This design was run with a modified .lib file in place of the original IHP SG13G2 PDK's. Gate delays, capacitances and power were changed (see the excerpt below), so these are not the results of the original IHP SG13G2. The PDK's .lef, .gds and wire RC files are unchanged.

File: src/rtl/layer_sequencer.sv
// Layer sequencer: drives the MAC step counter, accumulator clear and capture strobes
// for every layer of the neuron network, then holds the final result until accepted.
module layer_sequencer #(
  parameter int unsigned NEURON_WIDTH = 3,
  parameter int unsigned COUNTER_END  = 6,
  parameter int unsigned NUM_LAYERS   = 2
) (
  input  logic        clk,
  input  logic        rst,
  input  logic        start,
  output logic        in_ready,
  input  logic        abort,
  output logic        busy,
  output logic [31:0] counter,
  output logic        acc_clr,
  output logic        mac_en,
  output logic        activation_function,
  output logic [3:0]  layer_idx,
  output logic        capture,
  output logic        out_valid,
  input  logic        out_ready
);

  typedef enum logic [2:0] {
    S_IDLE,
    S_CLR,
    S_MAC,
    S_DRAIN,
    S_ACT,
    S_OUT
  } state_e;

  localparam logic [31:0] MAC_LAST   = 32'(NEURON_WIDTH);
  localparam logic [31:0] CNT_LAST   = 32'(COUNTER_END);
  localparam logic [3:0]  LAYER_LAST = 4'(NUM_LAYERS - 1);

  if (COUNTER_END < NEURON_WIDTH + 1) begin : g_bad_counter_end
    $error("layer_sequencer: COUNTER_END must be >= NEURON_WIDTH+1");
  end
  if (NUM_LAYERS < 1 || NUM_LAYERS > 16) begin : g_bad_num_layers
    $error("layer_sequencer: NUM_LAYERS must be in 1..16");
  end

  state_e      state_q;
  logic [31:0] counter_q;
  logic [3:0]  layer_q;
  logic        in_ready_q;
  logic        busy_q;
  logic        acc_clr_q;
  logic        mac_en_q;
  logic        act_q;
  logic        capture_q;
  logic        out_valid_q;
  logic [3:0]  layer_d;
  logic [31:0] counter_d;

  assign layer_d   = layer_q + 4'd1;
  assign counter_d = counter_q + 32'd1;

  always_ff @(posedge clk) begin
    // abort drops everything back to the reset state, so it shares the reset path
    if (rst || (abort && state_q != S_IDLE)) begin
      state_q     <= S_IDLE;
      counter_q   <= '0;
      layer_q     <= '0;
      in_ready_q  <= 1'b1;
      busy_q      <= 1'b0;
      acc_clr_q   <= 1'b0;
      mac_en_q    <= 1'b0;
      act_q       <= 1'b0;
      capture_q   <= 1'b0;
      out_valid_q <= 1'b0;
    end else begin
      acc_clr_q <= 1'b0;
      capture_q <= 1'b0;
      case (state_q)
        S_IDLE: begin
          counter_q <= '0;
          if (start) begin
            state_q    <= S_CLR;
            layer_q    <= '0;
            act_q      <= (LAYER_LAST != 4'd0);
            acc_clr_q  <= 1'b1;
            busy_q     <= 1'b1;
            in_ready_q <= 1'b0;
          end
        end
        S_CLR: begin
          state_q   <= S_MAC;
          counter_q <= '0;
          mac_en_q  <= 1'b1;
        end
        S_MAC: begin
          counter_q <= counter_d;
          if (counter_q == MAC_LAST) begin
            state_q  <= S_DRAIN;
            mac_en_q <= 1'b0;
          end
        end
        S_DRAIN: begin
          if (counter_q == CNT_LAST) begin
            state_q   <= S_ACT;
            capture_q <= 1'b1;
          end else begin
            counter_q <= counter_d;
          end
        end
        S_ACT: begin
          counter_q <= '0;
          if (layer_q != LAYER_LAST) begin
            state_q   <= S_CLR;
            layer_q   <= layer_d;
            act_q     <= (layer_d != LAYER_LAST);
            acc_clr_q <= 1'b1;
          end else begin
            state_q     <= S_OUT;
            out_valid_q <= 1'b1;
          end
        end
        S_OUT: begin
          counter_q <= '0;
          if (out_ready) begin
            state_q     <= S_IDLE;
            out_valid_q <= 1'b0;
            busy_q      <= 1'b0;
            in_ready_q  <= 1'b1;
          end
        end
        default: state_q <= S_IDLE;
      endcase
    end
  end

  assign in_ready            = in_ready_q;
  assign busy                = busy_q;
  assign counter             = counter_q;
  assign acc_clr             = acc_clr_q;
  assign mac_en              = mac_en_q;
  assign activation_function = act_q;
  assign layer_idx           = layer_q;
  assign capture             = capture_q;
  assign out_valid           = out_valid_q;

endmodule

File: config.mk
export PLATFORM = ihp-sg13g2
export DESIGN_NAME = layer_sequencer
export DESIGN_NICKNAME = d
export VERILOG_FILES = /design/src/rtl/layer_sequencer.sv
export SDC_FILE = /design/constraint.sdc
export NUM_CORES = 1
export LEC_CHECK = 0
export BUFFER_PORTS_ARGS = -buffer_cell sg13g2_buf_4
export CAP_MARGIN = 20
export CELL_PAD_IN_SITES_DETAIL_PLACEMENT = 1
export CELL_PAD_IN_SITES_GLOBAL_PLACEMENT = 1
export CORE_AREA = 20 20 147 150
export CTS_BUF_LIST = sg13g2_buf_4 sg13g2_buf_8
export DETAILED_ROUTE_END_ITERATION = 8
export DIE_AREA = 0 0 167 170
export LIB_FILES = /design/modified/sg13g2_stdcell_typ_1p20V_25C.lib
export PLACE_DENSITY = 0.55
export SYNTH_ARGS = -nofsm -noshare
export SYNTH_HDL_FRONTEND = slang
export SYNTH_SLANG_ARGS = --single-unit
File: constraint.sdc
create_clock -name clk -period 4.44 [get_ports clk]
set_clock_uncertainty 0.05 [all_clocks]
set_input_delay 0.222 -clock clk [delete_from_list [all_inputs] [get_ports clk]]
set_output_delay 0.222 -clock clk [all_outputs]
set_load 0.02 [all_outputs]
File: ihp-sg13g2_excerpts/config.mk
# From ihp-sg13g2/config.mk (excerpt)
# The design's config.mk overrides what is set with ?=.
export DONT_USE_CELLS += \
sg13g2_lgcp_1 \
sg13g2_sighold \
sg13g2_slgcp_1 \
sg13g2_dfrbp_2
export IO_PLACER_V ?= Metal2
export IO_PLACER_H ?= Metal3
export MIN_ROUTING_LAYER    ?= Metal2
export MAX_ROUTING_LAYER    ?= Metal5
File: ihp-sg13g2_excerpts/tech.lef
# From ihp-sg13g2/lef/sg13g2_tech.lef (excerpt)
LAYER Metal1
  TYPE ROUTING ;
  DIRECTION HORIZONTAL ;
  PITCH 0.42 ;
  WIDTH 0.16 ;
END Metal1
LAYER Metal2
  TYPE ROUTING ;
  DIRECTION VERTICAL ;
  PITCH 0.48 ;
  WIDTH 0.20 ;
END Metal2
LAYER Metal3
  TYPE ROUTING ;
  DIRECTION HORIZONTAL ;
  PITCH 0.42 ;
  WIDTH 0.20 ;
END Metal3
LAYER Metal4
  TYPE ROUTING ;
  DIRECTION VERTICAL ;
  PITCH 0.48 ;
  WIDTH 0.20 ;
END Metal4
LAYER Metal5
  TYPE ROUTING ;
  DIRECTION HORIZONTAL ;
  PITCH 0.42 ;
  WIDTH 0.20 ;
END Metal5
# From ihp-sg13g2/lef/sg13g2_stdcell.lef (excerpt)
SITE CoreSite
  CLASS CORE ;
  SIZE 0.48 BY 3.78 ;
END CoreSite
File: ihp-sg13g2_excerpts/setRC.tcl
# From ihp-sg13g2/setRC.tcl (excerpt)
# Resistance in kohm and capacitance in pF, per um of wire. Final timing uses extracted values instead.
set_layer_rc -layer Metal2 -resistance 2.53519E-03 -capacitance 1.69121E-04
set_layer_rc -layer Metal3 -resistance 1.54329E-03 -capacitance 1.82832E-04
set_layer_rc -layer Metal4 -resistance 6.31424E-04 -capacitance 1.66454E-04
set_layer_rc -layer Metal5 -resistance 6.84051E-04 -capacitance 8.57431E-05
set_wire_rc -signal -resistance 2.07259E-03 -capacitance 1.73072E-04
set_wire_rc -clock -resistance 2.48603E-03 -capacitance 1.44812E-04
File: ihp-sg13g2_excerpts/modified/cells.lib
/* modified .lib (not the original values) */
/* Excerpt of the modified library that the flow read. Cells: for some kinds of gate, the type with
   the most total area after synthesis (run 1). Some cells of the worst setup path after layout (run
   1) are included. Delay tables are given for some arcs of that path, cut to the rows and columns
   near its slews and loads. The other tables are samples, cut to their first index points. Other
   cells, attributes and tables are omitted. */
/* /design/modified/sg13g2_stdcell_typ_1p20V_25C.lib (modified) */
library (sg13g2_stdcell_typ_1p20V_25C) {
  delay_model : table_lookup;
  capacitive_load_unit (1,pf);
  leakage_power_unit : "1pW";
  time_unit : "1ns";
  voltage_unit : "1V";
  input_threshold_pct_fall : 50;
  input_threshold_pct_rise : 50;
  nom_voltage : 1.2;
  output_threshold_pct_fall : 50;
  output_threshold_pct_rise : 50;
  slew_lower_threshold_pct_fall : 20;
  slew_lower_threshold_pct_rise : 20;
  slew_upper_threshold_pct_fall : 80;
  slew_upper_threshold_pct_rise : 80;
  power_lut_template (POWER_7x7ds1) {
    variable_1 : input_transition_time;
    variable_2 : total_output_net_capacitance;
  }
  lu_table_template (TIMING_DELAY_7x7ds1) {
    variable_1 : input_net_transition;
    variable_2 : total_output_net_capacitance;
  }
  power_lut_template (passive_POWER_7x1ds1) {
    variable_1 : input_transition_time;
  }
  cell (sg13g2_a21oi_1) {
    area : 9.072;
    cell_leakage_power : 78.9891;
    pin (Y) {
      direction : "output";
      function : "!((A1*A2)+B1)";
      max_capacitance : 0.3;
    }
    pin (A1) {
      direction : "input";
      capacitance : 0.00301392;
      rise_capacitance : 0.00298592;
      fall_capacitance : 0.00304192;
    }
    pin (A2) {
      direction : "input";
      capacitance : 0.00304949;
      rise_capacitance : 0.00309582;
      fall_capacitance : 0.00300316;
    }
    pin (B1) {
      direction : "input";
      capacitance : 0.00287829;
      rise_capacitance : 0.0029488;
      fall_capacitance : 0.00280779;
    }
  }
  cell (sg13g2_a21oi_2) {
    area : 14.5152;
    pin (Y) {
      direction : "output";
      function : "!((A1*A2)+B1)";
      max_capacitance : 0.6;
      timing () {
        related_pin : "A1";
        timing_sense : negative_unate;
        timing_type : combinational;
        cell_rise (TIMING_DELAY_7x7ds1) {
          index_1 ("0.0186, 0.0966, 0.174");
          index_2 ("0.001, 0.0468");
          values ( \
            "0.0358589, 0.149957", \
            "0.0565302, 0.17715", \
            "0.0674013, 0.199938" \
          );
        }
      }
    }
    pin (A1) {
      direction : "input";
      capacitance : 0.00581304;
      rise_capacitance : 0.00575811;
      fall_capacitance : 0.00586796;
    }
    pin (A2) {
      direction : "input";
      capacitance : 0.00608028;
      rise_capacitance : 0.00617136;
      fall_capacitance : 0.0059892;
    }
    pin (B1) {
      direction : "input";
      capacitance : 0.00564011;
      rise_capacitance : 0.00578165;
      fall_capacitance : 0.00549856;
    }
  }
  cell (sg13g2_and2_1) {
    area : 9.072;
    cell_leakage_power : 96.327;
    pin (X) {
      direction : "output";
      function : "(A*B)";
      max_capacitance : 0.3;
      timing () {
        related_pin : "A";
        timing_sense : positive_unate;
        timing_type : combinational;
        cell_rise (TIMING_DELAY_7x7ds1) {
          index_1 ("0.0186, 0.0966, 0.174");
          index_2 ("0.001, 0.0234, 0.039");
          values ( \
            "0.0934795, 0.190466, 0.252087", \
            "0.138867, 0.237225, 0.29874", \
            "0.168652, 0.268175, 0.330008" \
          );
        }
      }
    }
    pin (A) {
      direction : "input";
      capacitance : 0.00269511;
      rise_capacitance : 0.00269703;
      fall_capacitance : 0.00269318;
    }
    pin (B) {
      direction : "input";
      capacitance : 0.00268829;
      rise_capacitance : 0.00274487;
      fall_capacitance : 0.0026317;
    }
  }
  cell (sg13g2_buf_1) {
    area : 7.2576;
    pin (X) {
      direction : "output";
      function : "A";
      max_capacitance : 0.3;
      timing () {
        related_pin : "A";
        timing_sense : positive_unate;
        timing_type : combinational;
        cell_rise (TIMING_DELAY_7x7ds1) {
          index_1 ("0.0186, 0.0966, 0.174");
          index_2 ("0.0234, 0.039, 0.0648");
          values ( \
            "0.138378, 0.190669, 0.276983", \
            "0.179074, 0.23145, 0.317628", \
            "0.204935, 0.257212, 0.343535" \
          );
        }
      }
    }
    pin (A) {
      direction : "input";
      capacitance : 0.00242183;
      rise_capacitance : 0.00245322;
      fall_capacitance : 0.00239043;
    }
  }
  cell (sg13g2_buf_8) {
    area : 23.5872;
    cell_leakage_power : 394.833;
    pin (X) {
      direction : "output";
      function : "A";
      max_capacitance : 2.4;
    }
    pin (A) {
      direction : "input";
      capacitance : 0.00916538;
      rise_capacitance : 0.00931847;
      fall_capacitance : 0.00901231;
    }
  }
  cell (sg13g2_dfrbpq_1) {
    area : 48.9888;
    cell_leakage_power : 301.204;
    pin (Q) {
      direction : "output";
      function : "IQ";
      max_capacitance : 0.3;
      timing () {
        related_pin : "CLK";
        timing_sense : non_unate;
        timing_type : rising_edge;
        cell_fall (TIMING_DELAY_7x7ds1) {
          index_1 ("0.0186, 0.0966");
          index_2 ("0.0234, 0.039, 0.0648");
          values ( \
            "0.171477, 0.199859, 0.246704", \
            "0.202419, 0.230914, 0.277735" \
          );
        }
      }
    }
    pin (CLK) {
      direction : "input";
      capacitance : 0.00393295;
      rise_capacitance : 0.00421648;
      fall_capacitance : 0.00360216;
      internal_power () {
        rise_power (passive_POWER_7x1ds1) {
          index_1 ("0.0186, 0.0966");
          values ( \
            "0.012041, 0.0116199" \
          );
        }
      }
    }
    pin (D) {
      direction : "input";
      capacitance : 0.00201586;
      rise_capacitance : 0.00200153;
      fall_capacitance : 0.0020302;
    }
    pin (RESET_B) {
      direction : "input";
      capacitance : 0.00722306;
      rise_capacitance : 0.00723716;
      fall_capacitance : 0.0072113;
    }
    ff (IQ,IQN) {
      clear : "RESET_B'";
      clocked_on : "CLK";
      next_state : "D";
    }
  }
  cell (sg13g2_inv_1) {
    area : 5.4432;
    cell_leakage_power : 42.2121;
    pin (Y) {
      direction : "output";
      function : "!(A)";
      max_capacitance : 0.3;
      timing () {
        related_pin : "A";
        timing_sense : negative_unate;
        timing_type : combinational;
        cell_rise (TIMING_DELAY_7x7ds1) {
          index_1 ("0.0186, 0.0966, 0.174");
          index_2 ("0.001, 0.0234");
          values ( \
            "0.0275567, 0.113762", \
            "0.0533768, 0.170688", \
            "0.0662755, 0.21578" \
          );
        }
      }
    }
    pin (A) {
      direction : "input";
      capacitance : 0.00410045;
      rise_capacitance : 0.00417446;
      fall_capacitance : 0.00402647;
    }
  }
  cell (sg13g2_mux2_1) {
    area : 18.144;
    cell_leakage_power : 216.778;
    pin (X) {
      direction : "output";
      function : "(!S*A0)+(S*A1)";
      max_capacitance : 0.3;
      timing () {
        related_pin : "A0";
        timing_sense : positive_unate;
        timing_type : combinational;
        cell_rise (TIMING_DELAY_7x7ds1) {
          index_1 ("0.0186, 0.0966");
          index_2 ("0.001, 0.0234");
          values ( \
            "0.111978, 0.212073", \
            "0.162314, 0.262881" \
          );
        }
      }
    }
    pin (A0) {
      direction : "input";
      capacitance : 0.00305861;
      rise_capacitance : 0.00310531;
      fall_capacitance : 0.00301189;
    }
    pin (A1) {
      direction : "input";
      capacitance : 0.00317307;
      rise_capacitance : 0.00321959;
      fall_capacitance : 0.00312655;
    }
    pin (S) {
      direction : "input";
      capacitance : 0.00555534;
      rise_capacitance : 0.00560625;
      fall_capacitance : 0.00550443;
    }
  }
  cell (sg13g2_nand2_1) {
    area : 7.2576;
    cell_leakage_power : 65.8089;
    pin (Y) {
      direction : "output";
      function : "!(A*B)";
      max_capacitance : 0.3;
      internal_power () {
        related_pin : "B";
        rise_power (POWER_7x7ds1) {
          index_1 ("0.0186, 0.0966, 0.174");
          index_2 ("0.001, 0.0234, 0.039");
          values ( \
            "0.00141943, 0.00152679, 0.00150883", \
            "0.00130842, 0.00142773, 0.00143152", \
            "0.00139308, 0.00138286, 0.00140986" \
          );
        }
      }
    }
    pin (A) {
      direction : "input";
      capacitance : 0.00346312;
      rise_capacitance : 0.00351317;
      fall_capacitance : 0.00341306;
    }
    pin (B) {
      direction : "input";
      capacitance : 0.00357374;
      rise_capacitance : 0.00371524;
      fall_capacitance : 0.00343224;
    }
  }
  cell (sg13g2_nand4_1) {
    area : 10.8864;
    pin (Y) {
      direction : "output";
      function : "!(A*B*C*D)";
      max_capacitance : 0.3;
      timing () {
        related_pin : "C";
        timing_sense : negative_unate;
        timing_type : combinational;
        cell_fall (TIMING_DELAY_7x7ds1) {
          index_1 ("0.174, 0.3294");
          index_2 ("0.001, 0.0234, 0.039");
          values ( \
            "0.138722, 0.353882, 0.49357", \
            "0.168638, 0.40679, 0.550938" \
          );
        }
      }
    }
    pin (A) {
      direction : "input";
      capacitance : 0.00344524;
      rise_capacitance : 0.00348296;
      fall_capacitance : 0.0034075;
    }
    pin (B) {
      direction : "input";
      capacitance : 0.00361241;
      rise_capacitance : 0.00372838;
      fall_capacitance : 0.00349643;
    }
    pin (C) {
      direction : "input";
      capacitance : 0.00363488;
      rise_capacitance : 0.0037661;
      fall_capacitance : 0.00350366;
    }
    pin (D) {
      direction : "input";
      capacitance : 0.00359921;
      rise_capacitance : 0.00374552;
      fall_capacitance : 0.0034529;
    }
  }
  cell (sg13g2_nor2_1) {
    area : 7.2576;
    cell_leakage_power : 52.2418;
    pin (Y) {
      direction : "output";
      function : "!(A+B)";
      max_capacitance : 0.3;
      internal_power () {
        related_pin : "B";
        rise_power (POWER_7x7ds1) {
          index_1 ("0.0186, 0.0966");
          index_2 ("0.001, 0.0234, 0.039");
          values ( \
            "0.00249055, 0.00295639, 0.00295918", \
            "0.00239755, 0.00267397, 0.00271358" \
          );
        }
      }
    }
    pin (A) {
      direction : "input";
      capacitance : 0.00416573;
      rise_capacitance : 0.00412669;
      fall_capacitance : 0.00420478;
    }
    pin (B) {
      direction : "input";
      capacitance : 0.00399911;
      rise_capacitance : 0.00410009;
      fall_capacitance : 0.00389812;
    }
  }
  cell (sg13g2_nor4_1) {
    area : 10.8864;
    pin (Y) {
      direction : "output";
      function : "!(A+B+C+D)";
      max_capacitance : 0.3;
      timing () {
        related_pin : "A";
        timing_sense : negative_unate;
        timing_type : combinational;
        cell_rise (TIMING_DELAY_7x7ds1) {
          index_1 ("0.0186, 0.0966, 0.174");
          index_2 ("0.001, 0.0234");
          values ( \
            "0.14252, 0.4706", \
            "0.173628, 0.502668", \
            "0.194355, 0.526418" \
          );
        }
      }
    }
    pin (A) {
      direction : "input";
      capacitance : 0.00409185;
      rise_capacitance : 0.00404479;
      fall_capacitance : 0.00413889;
    }
    pin (B) {
      direction : "input";
      capacitance : 0.00411411;
      rise_capacitance : 0.0041016;
      fall_capacitance : 0.0041266;
    }
    pin (C) {
      direction : "input";
      capacitance : 0.00407209;
      rise_capacitance : 0.00409105;
      fall_capacitance : 0.00405312;
    }
    pin (D) {
      direction : "input";
      capacitance : 0.00388065;
      rise_capacitance : 0.00400651;
      fall_capacitance : 0.0037548;
    }
  }
  cell (sg13g2_o21ai_1) {
    area : 9.072;
    cell_leakage_power : 100.046;
    pin (Y) {
      direction : "output";
      function : "!((A1+A2)*B1)";
      max_capacitance : 0.3;
      timing () {
        related_pin : "A1";
        timing_sense : negative_unate;
        timing_type : combinational;
        cell_fall (TIMING_DELAY_7x7ds1) {
          index_1 ("0.0966, 0.174, 0.3294");
          index_2 ("0.001, 0.0234");
          values ( \
            "0.0922474, 0.222459", \
            "0.113256, 0.259935", \
            "0.140452, 0.320732" \
          );
        }
      }
    }
    pin (A1) {
      direction : "input";
      capacitance : 0.00340527;
      rise_capacitance : 0.00349882;
      fall_capacitance : 0.00331171;
    }
    pin (A2) {
      direction : "input";
      capacitance : 0.00337401;
      rise_capacitance : 0.00356282;
      fall_capacitance : 0.0031852;
    }
    pin (B1) {
      direction : "input";
      capacitance : 0.00324173;
      rise_capacitance : 0.00333262;
      fall_capacitance : 0.00315084;
    }
  }
  cell (sg13g2_or2_1) {
    area : 9.072;
    cell_leakage_power : 57.4475;
    pin (X) {
      direction : "output";
      function : "(A+B)";
      max_capacitance : 0.3;
    }
    pin (A) {
      direction : "input";
      capacitance : 0.00325875;
      rise_capacitance : 0.00324628;
      fall_capacitance : 0.00327121;
    }
    pin (B) {
      direction : "input";
      capacitance : 0.0030322;
      rise_capacitance : 0.00310063;
      fall_capacitance : 0.00296376;
    }
  }
  cell (sg13g2_or4_2) {
    area : 16.3296;
    pin (X) {
      direction : "output";
      function : "(A+B+C+D)";
      max_capacitance : 0.6;
      timing () {
        related_pin : "A";
        timing_sense : positive_unate;
        timing_type : combinational;
        cell_fall (TIMING_DELAY_7x7ds1) {
          index_1 ("0.174, 0.3294, 0.6408");
          index_2 ("0.001, 0.0468, 0.078");
          values ( \
            "0.380041, 0.52454, 0.586876", \
            "0.422312, 0.568865, 0.631603", \
            "0.483992, 0.63676, 0.700593" \
          );
        }
      }
    }
    pin (A) {
      direction : "input";
      capacitance : 0.00338965;
      rise_capacitance : 0.00340375;
      fall_capacitance : 0.00337554;
    }
    pin (B) {
      direction : "input";
      capacitance : 0.00329357;
      rise_capacitance : 0.00333596;
      fall_capacitance : 0.00325119;
    }
    pin (C) {
      direction : "input";
      capacitance : 0.00325182;
      rise_capacitance : 0.00331613;
      fall_capacitance : 0.00318751;
    }
    pin (D) {
      direction : "input";
      capacitance : 0.00313904;
      rise_capacitance : 0.00327781;
      fall_capacitance : 0.00300028;
    }
  }
  cell (sg13g2_tiehi) {
    area : 7.2576;
    cell_leakage_power : 44.7109;
    pin (L_HI) {
      direction : "output";
      function : "1";
    }
  }
  cell (sg13g2_xnor2_1) {
    area : 14.5152;
    cell_leakage_power : 153.866;
    pin (Y) {
      direction : "output";
      function : "!(A^B)";
      max_capacitance : 0.3;
      timing () {
        related_pin : "A";
        timing_sense : non_unate;
        timing_type : combinational;
        cell_rise (TIMING_DELAY_7x7ds1) {
          index_1 ("0.0186, 0.0966");
          index_2 ("0.001, 0.0234, 0.039");
          values ( \
            "0.0620116, 0.212513, 0.315036", \
            "0.0934091, 0.249185, 0.352122" \
          );
        }
      }
    }
    pin (A) {
      direction : "input";
      capacitance : 0.00798294;
      rise_capacitance : 0.00803007;
      fall_capacitance : 0.00793581;
    }
    pin (B) {
      direction : "input";
      capacitance : 0.0072254;
      rise_capacitance : 0.00725565;
      fall_capacitance : 0.00719515;
    }
  }
}
Results with the modified .lib:
# == After elaboration in Yosys (flattened, before gate mapping) ==
# Cells that the tools add are included.
# totals
regBits,46
inputBits,5
out_inout_bits,43
elab_cells,73
# classes
addsub,2
eq_ne,16
muxes,27
bitwise_logic,1
n_reduce_logical,17
# op_table
cell,n
one-hot mux 32 bit (3 select lines),1
adder 32 x 1 -> 32 bit (second input constant),1
equality test 32 x 2 -> 1 bit (second input constant),1
equality test 32 x 3 -> 1 bit (second input constant),1
2-to-1 mux 32 bit,1
one-hot mux 3 bit (6 select lines),1
2-to-1 mux 3 bit,5
inequality test 2 bit (second input constant),7
one-hot mux 1 bit (2 select lines),6
2-to-1 mux 1 bit,10
AND reduction 3 bit,3
2-to-1 mux 4 bit,2
inequality test 4 x 1 -> 1 bit (second input constant),2
one-hot mux 4 bit (2 select lines),1
nonzero test 2 bit,4
equality test 3 x 2 -> 1 bit (second input constant),2
equality test 3 bit (second input constant),2
nonzero test 3 bit,2
adder 4 x 1 -> 4 bit (second input constant),1
AND reduction 2 bit,2
AND reduction 4 bit,1
OR reduction 4 bit,1
equality test 3 x 1 -> 1 bit (second input constant),1
logical NOT 3 bit,1
other kinds (4),4

# == Logic depth before layout (Yosys ltp) ==
# Gate-level depths: netlist (run 1).
# logic_depth
ltp_word,4
depth_mapped,8
mapped_depth_nobuf,6

# == Worst setup path before layout (run 1) ==
# Ideal clock, no wire load.
# synth_path
kind,register to register
start,register counter_q[3] (netlist: counter[3])
end,register counter_q[18] (netlist: counter[18])
setup_time_ps,109
arrival_time_ps,1765
required_ps,4281
path_slack_ps,2517
stages_incl_launch_ff,9
n_path_buf,2
synth_period_minus_slack_ps,1923
path_cell_list,dfrbpq_1 -> buf_8 -> nor4_2 -> nand4_1 -> nor4_2 -> nor2_2 -> buf_8 -> nand2_1 -> o21ai_1
# synth_via
elab_chain_cells,3
word_cells_on_any_way,6
classes_between,add/sub (1); eq/ne (2); mux (2); reduce/logical (1)
# synth_lines
item,line,source
"start, declared",45,logic [31:0] counter_q;
"start signal, assigned",94,counter_q <= counter_d;
"start signal, assigned",105,counter_q <= counter_d;
adder 32 x 1 -> 32 bit / equality test 32 x 3 -> 1 bit (equally long branches),"58, 101",
2-to-1 mux 32 bit / inequality test 2 bit (equally long branches),-,
one-hot mux 32 bit (3 select lines) / AND reduction 2 bit (equally long branches),-,
# Several ways; a longest one is shown, not always the timed one. The select of a mux whose other input is x is not followed.
# A chain may end at the register's enable or synchronous reset.

# == Worst setup path after layout (run 1) ==
# layout_path
start,register counter_q[7] (netlist: counter[7])
end,register counter_q[27] (netlist: counter[27])
# The elaborated chain is that of the path after synthesis.

# == Cells and area after synthesis (run 1), for the excerpt's cell types ==
# synth_cell_usage
cell_type,n,area_um2
dfrbpq_1,46,2253.5
nand2_1,30,217.7
nor2_1,29,210.5
o21ai_1,21,190.5
a21oi_1,18,163.3
nor4_1,14,152.4
nand4_1,12,130.6
xnor2_1,8,116.1
and2_1,9,81.6
inv_1,13,70.8
buf_8,2,47.2
a21oi_2,3,43.5
mux2_1,2,36.3
or2_1,3,27.2
buf_1,3,21.8
or4_2,1,16.3
tiehi,1,7.3
other types (18),81,903.5
all cells,296,4690.1

# == Slew, load and delay along the final worst setup path (run 1) ==
# With extracted wires. A load is pins plus wire; the timer also models wire resistance, so a delay can differ from the table's value at that load.
# layout_path_start
kind,register to register
launch_clock_arrival_ns,0.2999
# layout_arcs
cell_type,arc,edge_in_out,wire_delay_in_ns,input_transition_ns,fanout,load_cap_pF,arc_delay_ns
dfrbpq_1,CLK -> Q,rise -> fall,0.0000,0.0666,5,0.0337,0.2090
nor4_1,A -> Y,fall -> rise,0.0006,0.0891,1,0.0057,0.2400
nand4_1,C -> Y,rise -> fall,0.0000,0.1972,4,0.0281,0.4034
or4_2,A -> X,fall -> fall,0.0006,0.3767,5,0.0328,0.5338
a21oi_2,A1 -> Y,fall -> rise,0.0002,0.1463,5,0.0304,0.1455
buf_1,A -> X,rise -> rise,0.0005,0.1365,6,0.0285,0.2092
buf_1,A -> X,rise -> rise,0.0006,0.1470,8,0.0490,0.2806
o21ai_1,A1 -> Y,rise -> fall,0.0012,0.2452,1,0.0043,0.1499
o21ai_1,B1 -> Y,fall -> rise,0.0000,0.0888,1,0.0027,0.0689
# layout_path_end
arrival_time_ns,2.5439
required_ns,4.5807
path_slack_ns,2.0367

Results with the modified .lib:
==> out/results.txt, run 1 <==
Hold Path Class - in -> reg
critical path launch point - counter[7]
non-filler cells, final - 398
largest net degree at the start of global routing - 9
reg-to-reg critical path endpoint - counter[27]
Routed Antenna Nets - 0
max-fanout violation count - 0
power per cell area - 170.3 nW/µm²
DR iter-0 viols - 93
status - finished, final reports clean
grt ovf - 0
Overall Global Routing Usage - 5.234%
area share of the largest cell type after synthesis - 48.05%
routability cong. - 0.4969
slew margin rel. - 73.14%
minimum clock period - 2.403 ns
Post-Syn Instances - 296
Worst VDD drop - 1.491 mV
Synth area leaders - dfrbpq_1, nand2_1, nor2_1
maxcap violations - 0
synthesized flop and latch total - 46
Clock Tree Root - buf_4
DRT Pass-1 Iters - 4
Via Count - 2319
post-route setup TNS - 0 ns
Post-Syn Area - 4690 µm²
Die Y - 170 µm
Net count, final - 403
postcts setup bufs - 0
Skew-Pair Late Insertion Delay - 0.30 ns
clk sinks - 46
cell area after layout - 5779 µm²
Layout area overhead - 23.21%
Metal3 routed wirelength - 4948 µm
CORE AREA - 15810 µm²
Clock transition at path regs - 0.07 ns
crit share post-route - 54.13%
setup violators final - 0
worst-path cell chain - nor4_1, nand4_1, or4_2, a21oi_2, buf_1, buf_1, o21ai_1, o21ai_1
Yosys cell types - 35
cell row count - 33
Inserted Clock Buffers - 9
CTS Buffer Depth - 2
endpoint class of the critical path - flop
first-pass GRT wire length - 16960 µm
Pins Over Slew Limit - 0
kind of start point of the critical path - flop
share of cells above drive strength 1 - 16.83%
crit-path leading delay family - simple AND/OR/NAND/NOR gates
Hold Startpoint - start
Yosys warning total - 1
CTS tree - done
antenna violations before repair - 0
htree depth - 3
Die Area - 28390 µm²
CTS Hold Bufs - 0
Ant. Diodes - 0
routed wl Metal4 - 28 µm
reg2reg setup slack - 2.04 ns
CTS resizes - 0
Worst EP arrival - 2.54 ns
DR WL/cell - 26.64 µm
largest fanout on the critical path - 8
die extent in x - 167 µm
area post-placement - 5637 µm²
R2R Path Start - counter[7]
worst path bufs/invs - 2
final hold violation count - 0
vias in the first global route - 2587
port bufs - 47
hold depth - 3
syn_area_per_cell - 15.85 µm²
sequential cell area fraction in the yosys report - 48.05%
Initial Utilization - 29.67%
RSZ-0062 raised after global routing - no
CP max stage delay - 0.53 ns
Ports - 48
worst-case reg-to-reg path depth - 8
DRT Metal2 WL - 5624 µm
DRT Wirelength - 10600 µm
DRC viols - 0
Finished Core Util - 36.56%
via/cell ratio - 5.827
Fmax - 0.4161 GHz
hold endpoint - busy
placed insts - 387
Crit Path Class - reg -> reg
cell type with the largest total area after synthesis - dfrbpq_1
Worst Tran Pin Value - 0.6734 ns
Detailed Place HPWL - 8382 µm
static leakage - 464.6 nW
# fillers - 1155
CP max-delay cell - or4_2
required time of the worst setup path - 4.58 ns
main flop type after synthesis - dfrbpq_1
# Taps - 0
[synth_stat cells (6+ instances only)]
library cell / instances
nor3_1: 17
and2_1: 9
nand4_1: 12
xor2_1: 6
nor4_1: 14
a21o_1: 12
dfrbpq_1: 46
xnor2_1: 8
nand2b_1: 6
nand3_1: 17
nand2_1: 30
nor2_1: 29
inv_1: 13
a21oi_1: 18
o21ai_1: 21
[flip-flops by register name, summed over array words and instances, names as in the netlist]
register and flops:
mac_en 1, acc_clr 1, busy 1, in_ready 1, capture 1, layer_idx 4, state_q 3, activation_function 1
counter 32, out_valid 1
[layout by cell type, fill, tap and decap left out, drive strengths merged, types with 8 or more instances in the layout]
| cell | count |
|---|---|
| o21ai | 21 |
| nand3 | 17 |
| a21oi | 21 |
| nor2 | 30 |
| inv | 15 |
| xnor2 | 8 |
| a21o | 12 |
| buf | 63 |
| nand4 | 12 |
| tiehi | 46 |
| nand2 | 31 |
| and2 | 9 |
| nor3 | 17 |
| dfrbpq | 46 |
| nor4 | 16 |
[how the worst max path moves through the flow]
stage	endpoint	slack (ns)	cells after the start
global route	counter[27]	1.81	8
global placement	counter[27]	2.03	8
finish	counter[27]	2.04	8
floorplan	counter[18]	2.52	8
detailed placement	counter[27]	2.03	8
CTS	counter[27]	1.99	8
[through the flow]
| step | power, mW | hold WS (ns) | setup slack (ns) |
|---|---|---|---|
| global placement | 0.7974 | 0.2011 | 2.029 |
| detailed placement | 0.7975 | 0.2062 | 2.029 |
| global route | 1.025 | 0.1299 | 1.808 |
| finish | 0.9839 | 0.1572 | 2.037 |
| floorplan | 0.7557 | 0.2379 | 2.517 |
| CTS | 0.9948 | 0.1407 | 1.993 |
[power by group]
part | switching, mW | internal (mW) | total (mW)
registers | 0.0181 | 0.638 | 0.656
clock network | 0.119 | 0.0804 | 0.200
logic | 0.0826 | 0.0449 | 0.128
[metal layers]
| layer | global-route usage [%] | part of all wire [%] |
|---|---|---|
| Metal5 | 0 | 0 |
| Metal4 | 0 | 0.26 |
| Metal3 | 8.913 | 47 |
| Metal2 | 12.45 | 53 |
[area by class of cell]
cell class / count / area, µm² / area share [%]
clock buffers: 9 / 130.6 / 2.261
clock inverters: 2 / 10.89 / 0.1884
inverters: 13 / 70.76 / 1.224
multi-input cells: 228 / 2246 / 38.87
flip-flops and latches: 46 / 2253 / 39.00
tie cells: 46 / 333.8 / 5.777
repair buffers: 54 / 733.0 / 12.68
[worst reg2reg max path: cells and delay by family (launching register included)]
family / cells / stage delay (ns)
AOI/OAI and AO/OA: 3 / 0.37
buffers and inverters: 2 / 0.49
DFF: 1 / 0.21
and+or+nand+nor: 3 / 1.17
[kinds of logic after synthesis]
group | share of synthesized area, %
compound gates | 12.18
xor+xnor | 4.333
buf+inv | 3.907
flops | 48.05
mux | 0.7737
other cells | 0.1547
simple gates | 30.60
(Power assumes the default switching activity.)
==> run 2, diff against run 1 <==
ABC_AREA = 1   (was not set)
CORE_AREA = 20 20 146 149   (was 20 20 147 150)
DIE_AREA = 0 0 166 169   (was 0 0 167 170)
PLACE_DENSITY = 0.59   (was 0.55)
clock period = 2 ns   (was 4.44 ns; I/O delays follow)
Results with the modified .lib:
==> run 2 against run 1 <==
Effect of this change:
- the run now ends with negative setup slack unresolved
- register-to-register slack worse by 2.3 ns
- cell count up 39%
- sequential power increased by 120%
- non-clock buffer count is 112 higher
- area after synthesis decreased by 1.5%
- via count grew 19%
- wire length rose by 17%
- critical path depth rose by 9
- sequential share of layout area is 7.8 points lower
- global-route usage rose by 0.90 points
- core utilization grew 9.7 points
- largest power group unchanged
==> out/results.txt, run 2 <==
status - finished with violations
violated checks - negative setup slack
placed insts - 495
maxcap violations - 0
max reg flops - 32
# Taps - 0
top-count cell post-synth - inv_1
largest net degree at the start of global routing - 9
Clock transition at path regs - 0.07 ns
Overall Global Routing Usage - 6.129%
final hold violation count - 0
Die Area - 28050 µm²
Worst VDD drop - 4.607 mV
CORE AREA - 15690 µm²
Die Y - 169 µm
largest fanout on the critical path - 2
htree depth - 3
Synth area leaders - dfrbpq_1, inv_1, nor2_1
Skew-Pair Late Insertion Delay - 0.31 ns
post-route setup slack - -0.2795 ns
Yosys cell types - 27
Worst EP arrival - 2.44 ns
area share of the largest cell type after synthesis - 48.79%
final hold slack - 0.07685 ns
share of cells above drive strength 1 - 29.48%
kind of start point of the critical path - flop
Post-Syn Area - 4619 µm²
DR WL/cell - 22.41 µm
antenna violations before repair - 0
Inserted Clock Buffers - 9
most frequent cells in the layout - buf_1, buf_4, inv_1
Yosys warning total - 1
Net count, final - 553
die extent in x - 166 µm
DRC viols - 0
Ports - 48
port bufs - 47
DR iter-0 viols - 88
main flop type after synthesis - dfrbpq_1
CTS tree - done
Place WS - -0.3601 ns
cell type with the largest total area after synthesis - dfrbpq_1
crit share post-route - 114.0%
vias in the first global route - 2936
Fmax - 0.4387 GHz
DRT Pass-1 Iters - 4
grt ovf - 0
minimum clock period - 2.279 ns
cell area after layout - 7263 µm²
synth cell count leaders - inv_1, dfrbpq_1, nor2_1
Worst Tran Pin Value - 0.3199 ns
cell row count - 33
area post-placement - 6200 µm²
max-fanout violation count - 0
sequential cell area fraction in the yosys report - 48.79%
multi-input logic area - 2156 µm²
power per cell area - 348.9 nW/µm²
syn_area_per_cell - 13.91 µm²
routability cong. - 0.5052
Clock Tree Root - buf_4
Crit Path Class - reg -> reg
endpoint class of the critical path - flop
DRT Wirelength - 12390 µm
required time of the worst setup path - 2.16 ns
slew margin rel. - 87.24%
Ant. Diodes - 0
RSZ-0062 raised after global routing - yes
Reg area - 2263 µm²
clk sinks - 46
setup violators final - 19
Tot Pwr - 2.534 mW
Detailed Place HPWL - 9567 µm
# fillers - 1150
static leakage - 379.5 nW
Initial Utilization - 29.45%
Post-Syn Instances - 332
non-filler cells, final - 553
Hold Path Class - in -> reg
Via Count - 2761
synthesized flop and latch total - 46
first-pass GRT wire length - 19570 µm
CTS Buffer Depth - 2
Routed Antenna Nets - 0
Layout area overhead - 57.23%
commonest non-fill, non-tap cell in the layout - buf_1
via/cell ratio - 4.993
Pins Over Slew Limit - 0
run 2: cell families after synthesis:
kind of cell / after synthesis / share of synthesized area (%)
buf+inv: 69 / 8.406
xor+xnor: 4 / 1.257
compound gates: 60 / 12.75
other cells: 1 / 0.1571
simple gates: 152 / 28.64
flops: 46 / 48.79
run 2: stage by stage:
step / TNS (ns) / utilization, %
after floorplan: -0.9288 / -
after global placement: -6.609 / 39.52
after detailed placement: -7.436 / 39.52
after CTS: -1.879 / 44.27
after global routing: -7.555 / 46.30
final: -2.748 / 46.30
run 2: final cells by class:
class / instances / share of cell area, %
clock buffers: 14 / 2.798
repair buffers: 166 / 26.46
tie cells: 46 / 4.597
flip-flops and latches: 46 / 31.15
multi-input cells: 216 / 29.68
clock inverters: 2 / 0.1499
inverters: 63 / 5.171
run 2: report_power, final:
group / total [mW] / internal, mW / switching [mW]
sequential: 1.47 / 1.43 / 0.0366
combinational: 0.513 / 0.181 / 0.332
clock: 0.551 / 0.273 / 0.278
total: 2.53 / 1.89 / 0.647
run 2: repair_timing:
item	in CTS	in global routing
resized for setup	46	50
setup buffers	53	36
pin swaps	22	32
hold endpoints to repair	4	0
hold buffers	2	0
setup endpoints to repair	34	34
run 2: worst max-delay path, stage by stage, from the launching register on:
cell and delay [ns]:
dfrbpq_1 0.17, nand2_1 0.07, nor2b_1 0.11, nand2_2 0.10
nor2_2 0.10, nand4_1 0.18, buf_1 0.15, nor3_2 0.13
nand4_1 0.13, buf_2 0.15, buf_2 0.10, nor2b_2 0.07
nand4_1 0.15, nor2b_1 0.16, nand2_1 0.11, nand2_1 0.07
a21oi_1 0.07, nor2_1 0.09
run 2: final timing paths:
check        startpoint      endpoint  slack [ns]  cells after the start
min                 rst  layer_idx[3]        0.08                      4
min reg2reg   out_valid     out_valid        0.22                      2
max reg2reg  counter[4]   counter[30]       -0.28                     17
max          counter[4]   counter[30]       -0.28                     17
run 2: routing by layer:
metal | share of wire (%) | wire length, µm | vias up | global-route usage, %
Metal1 | - | - | 1525 | -
Metal2 | 59 | 7324 | 1217 | 16.47
Metal3 | 40 | 4973 | 19 | 9.015
Metal4 | 0.75 | 93 | 0 | 0
Metal5 | 0 | 0 | - | 0
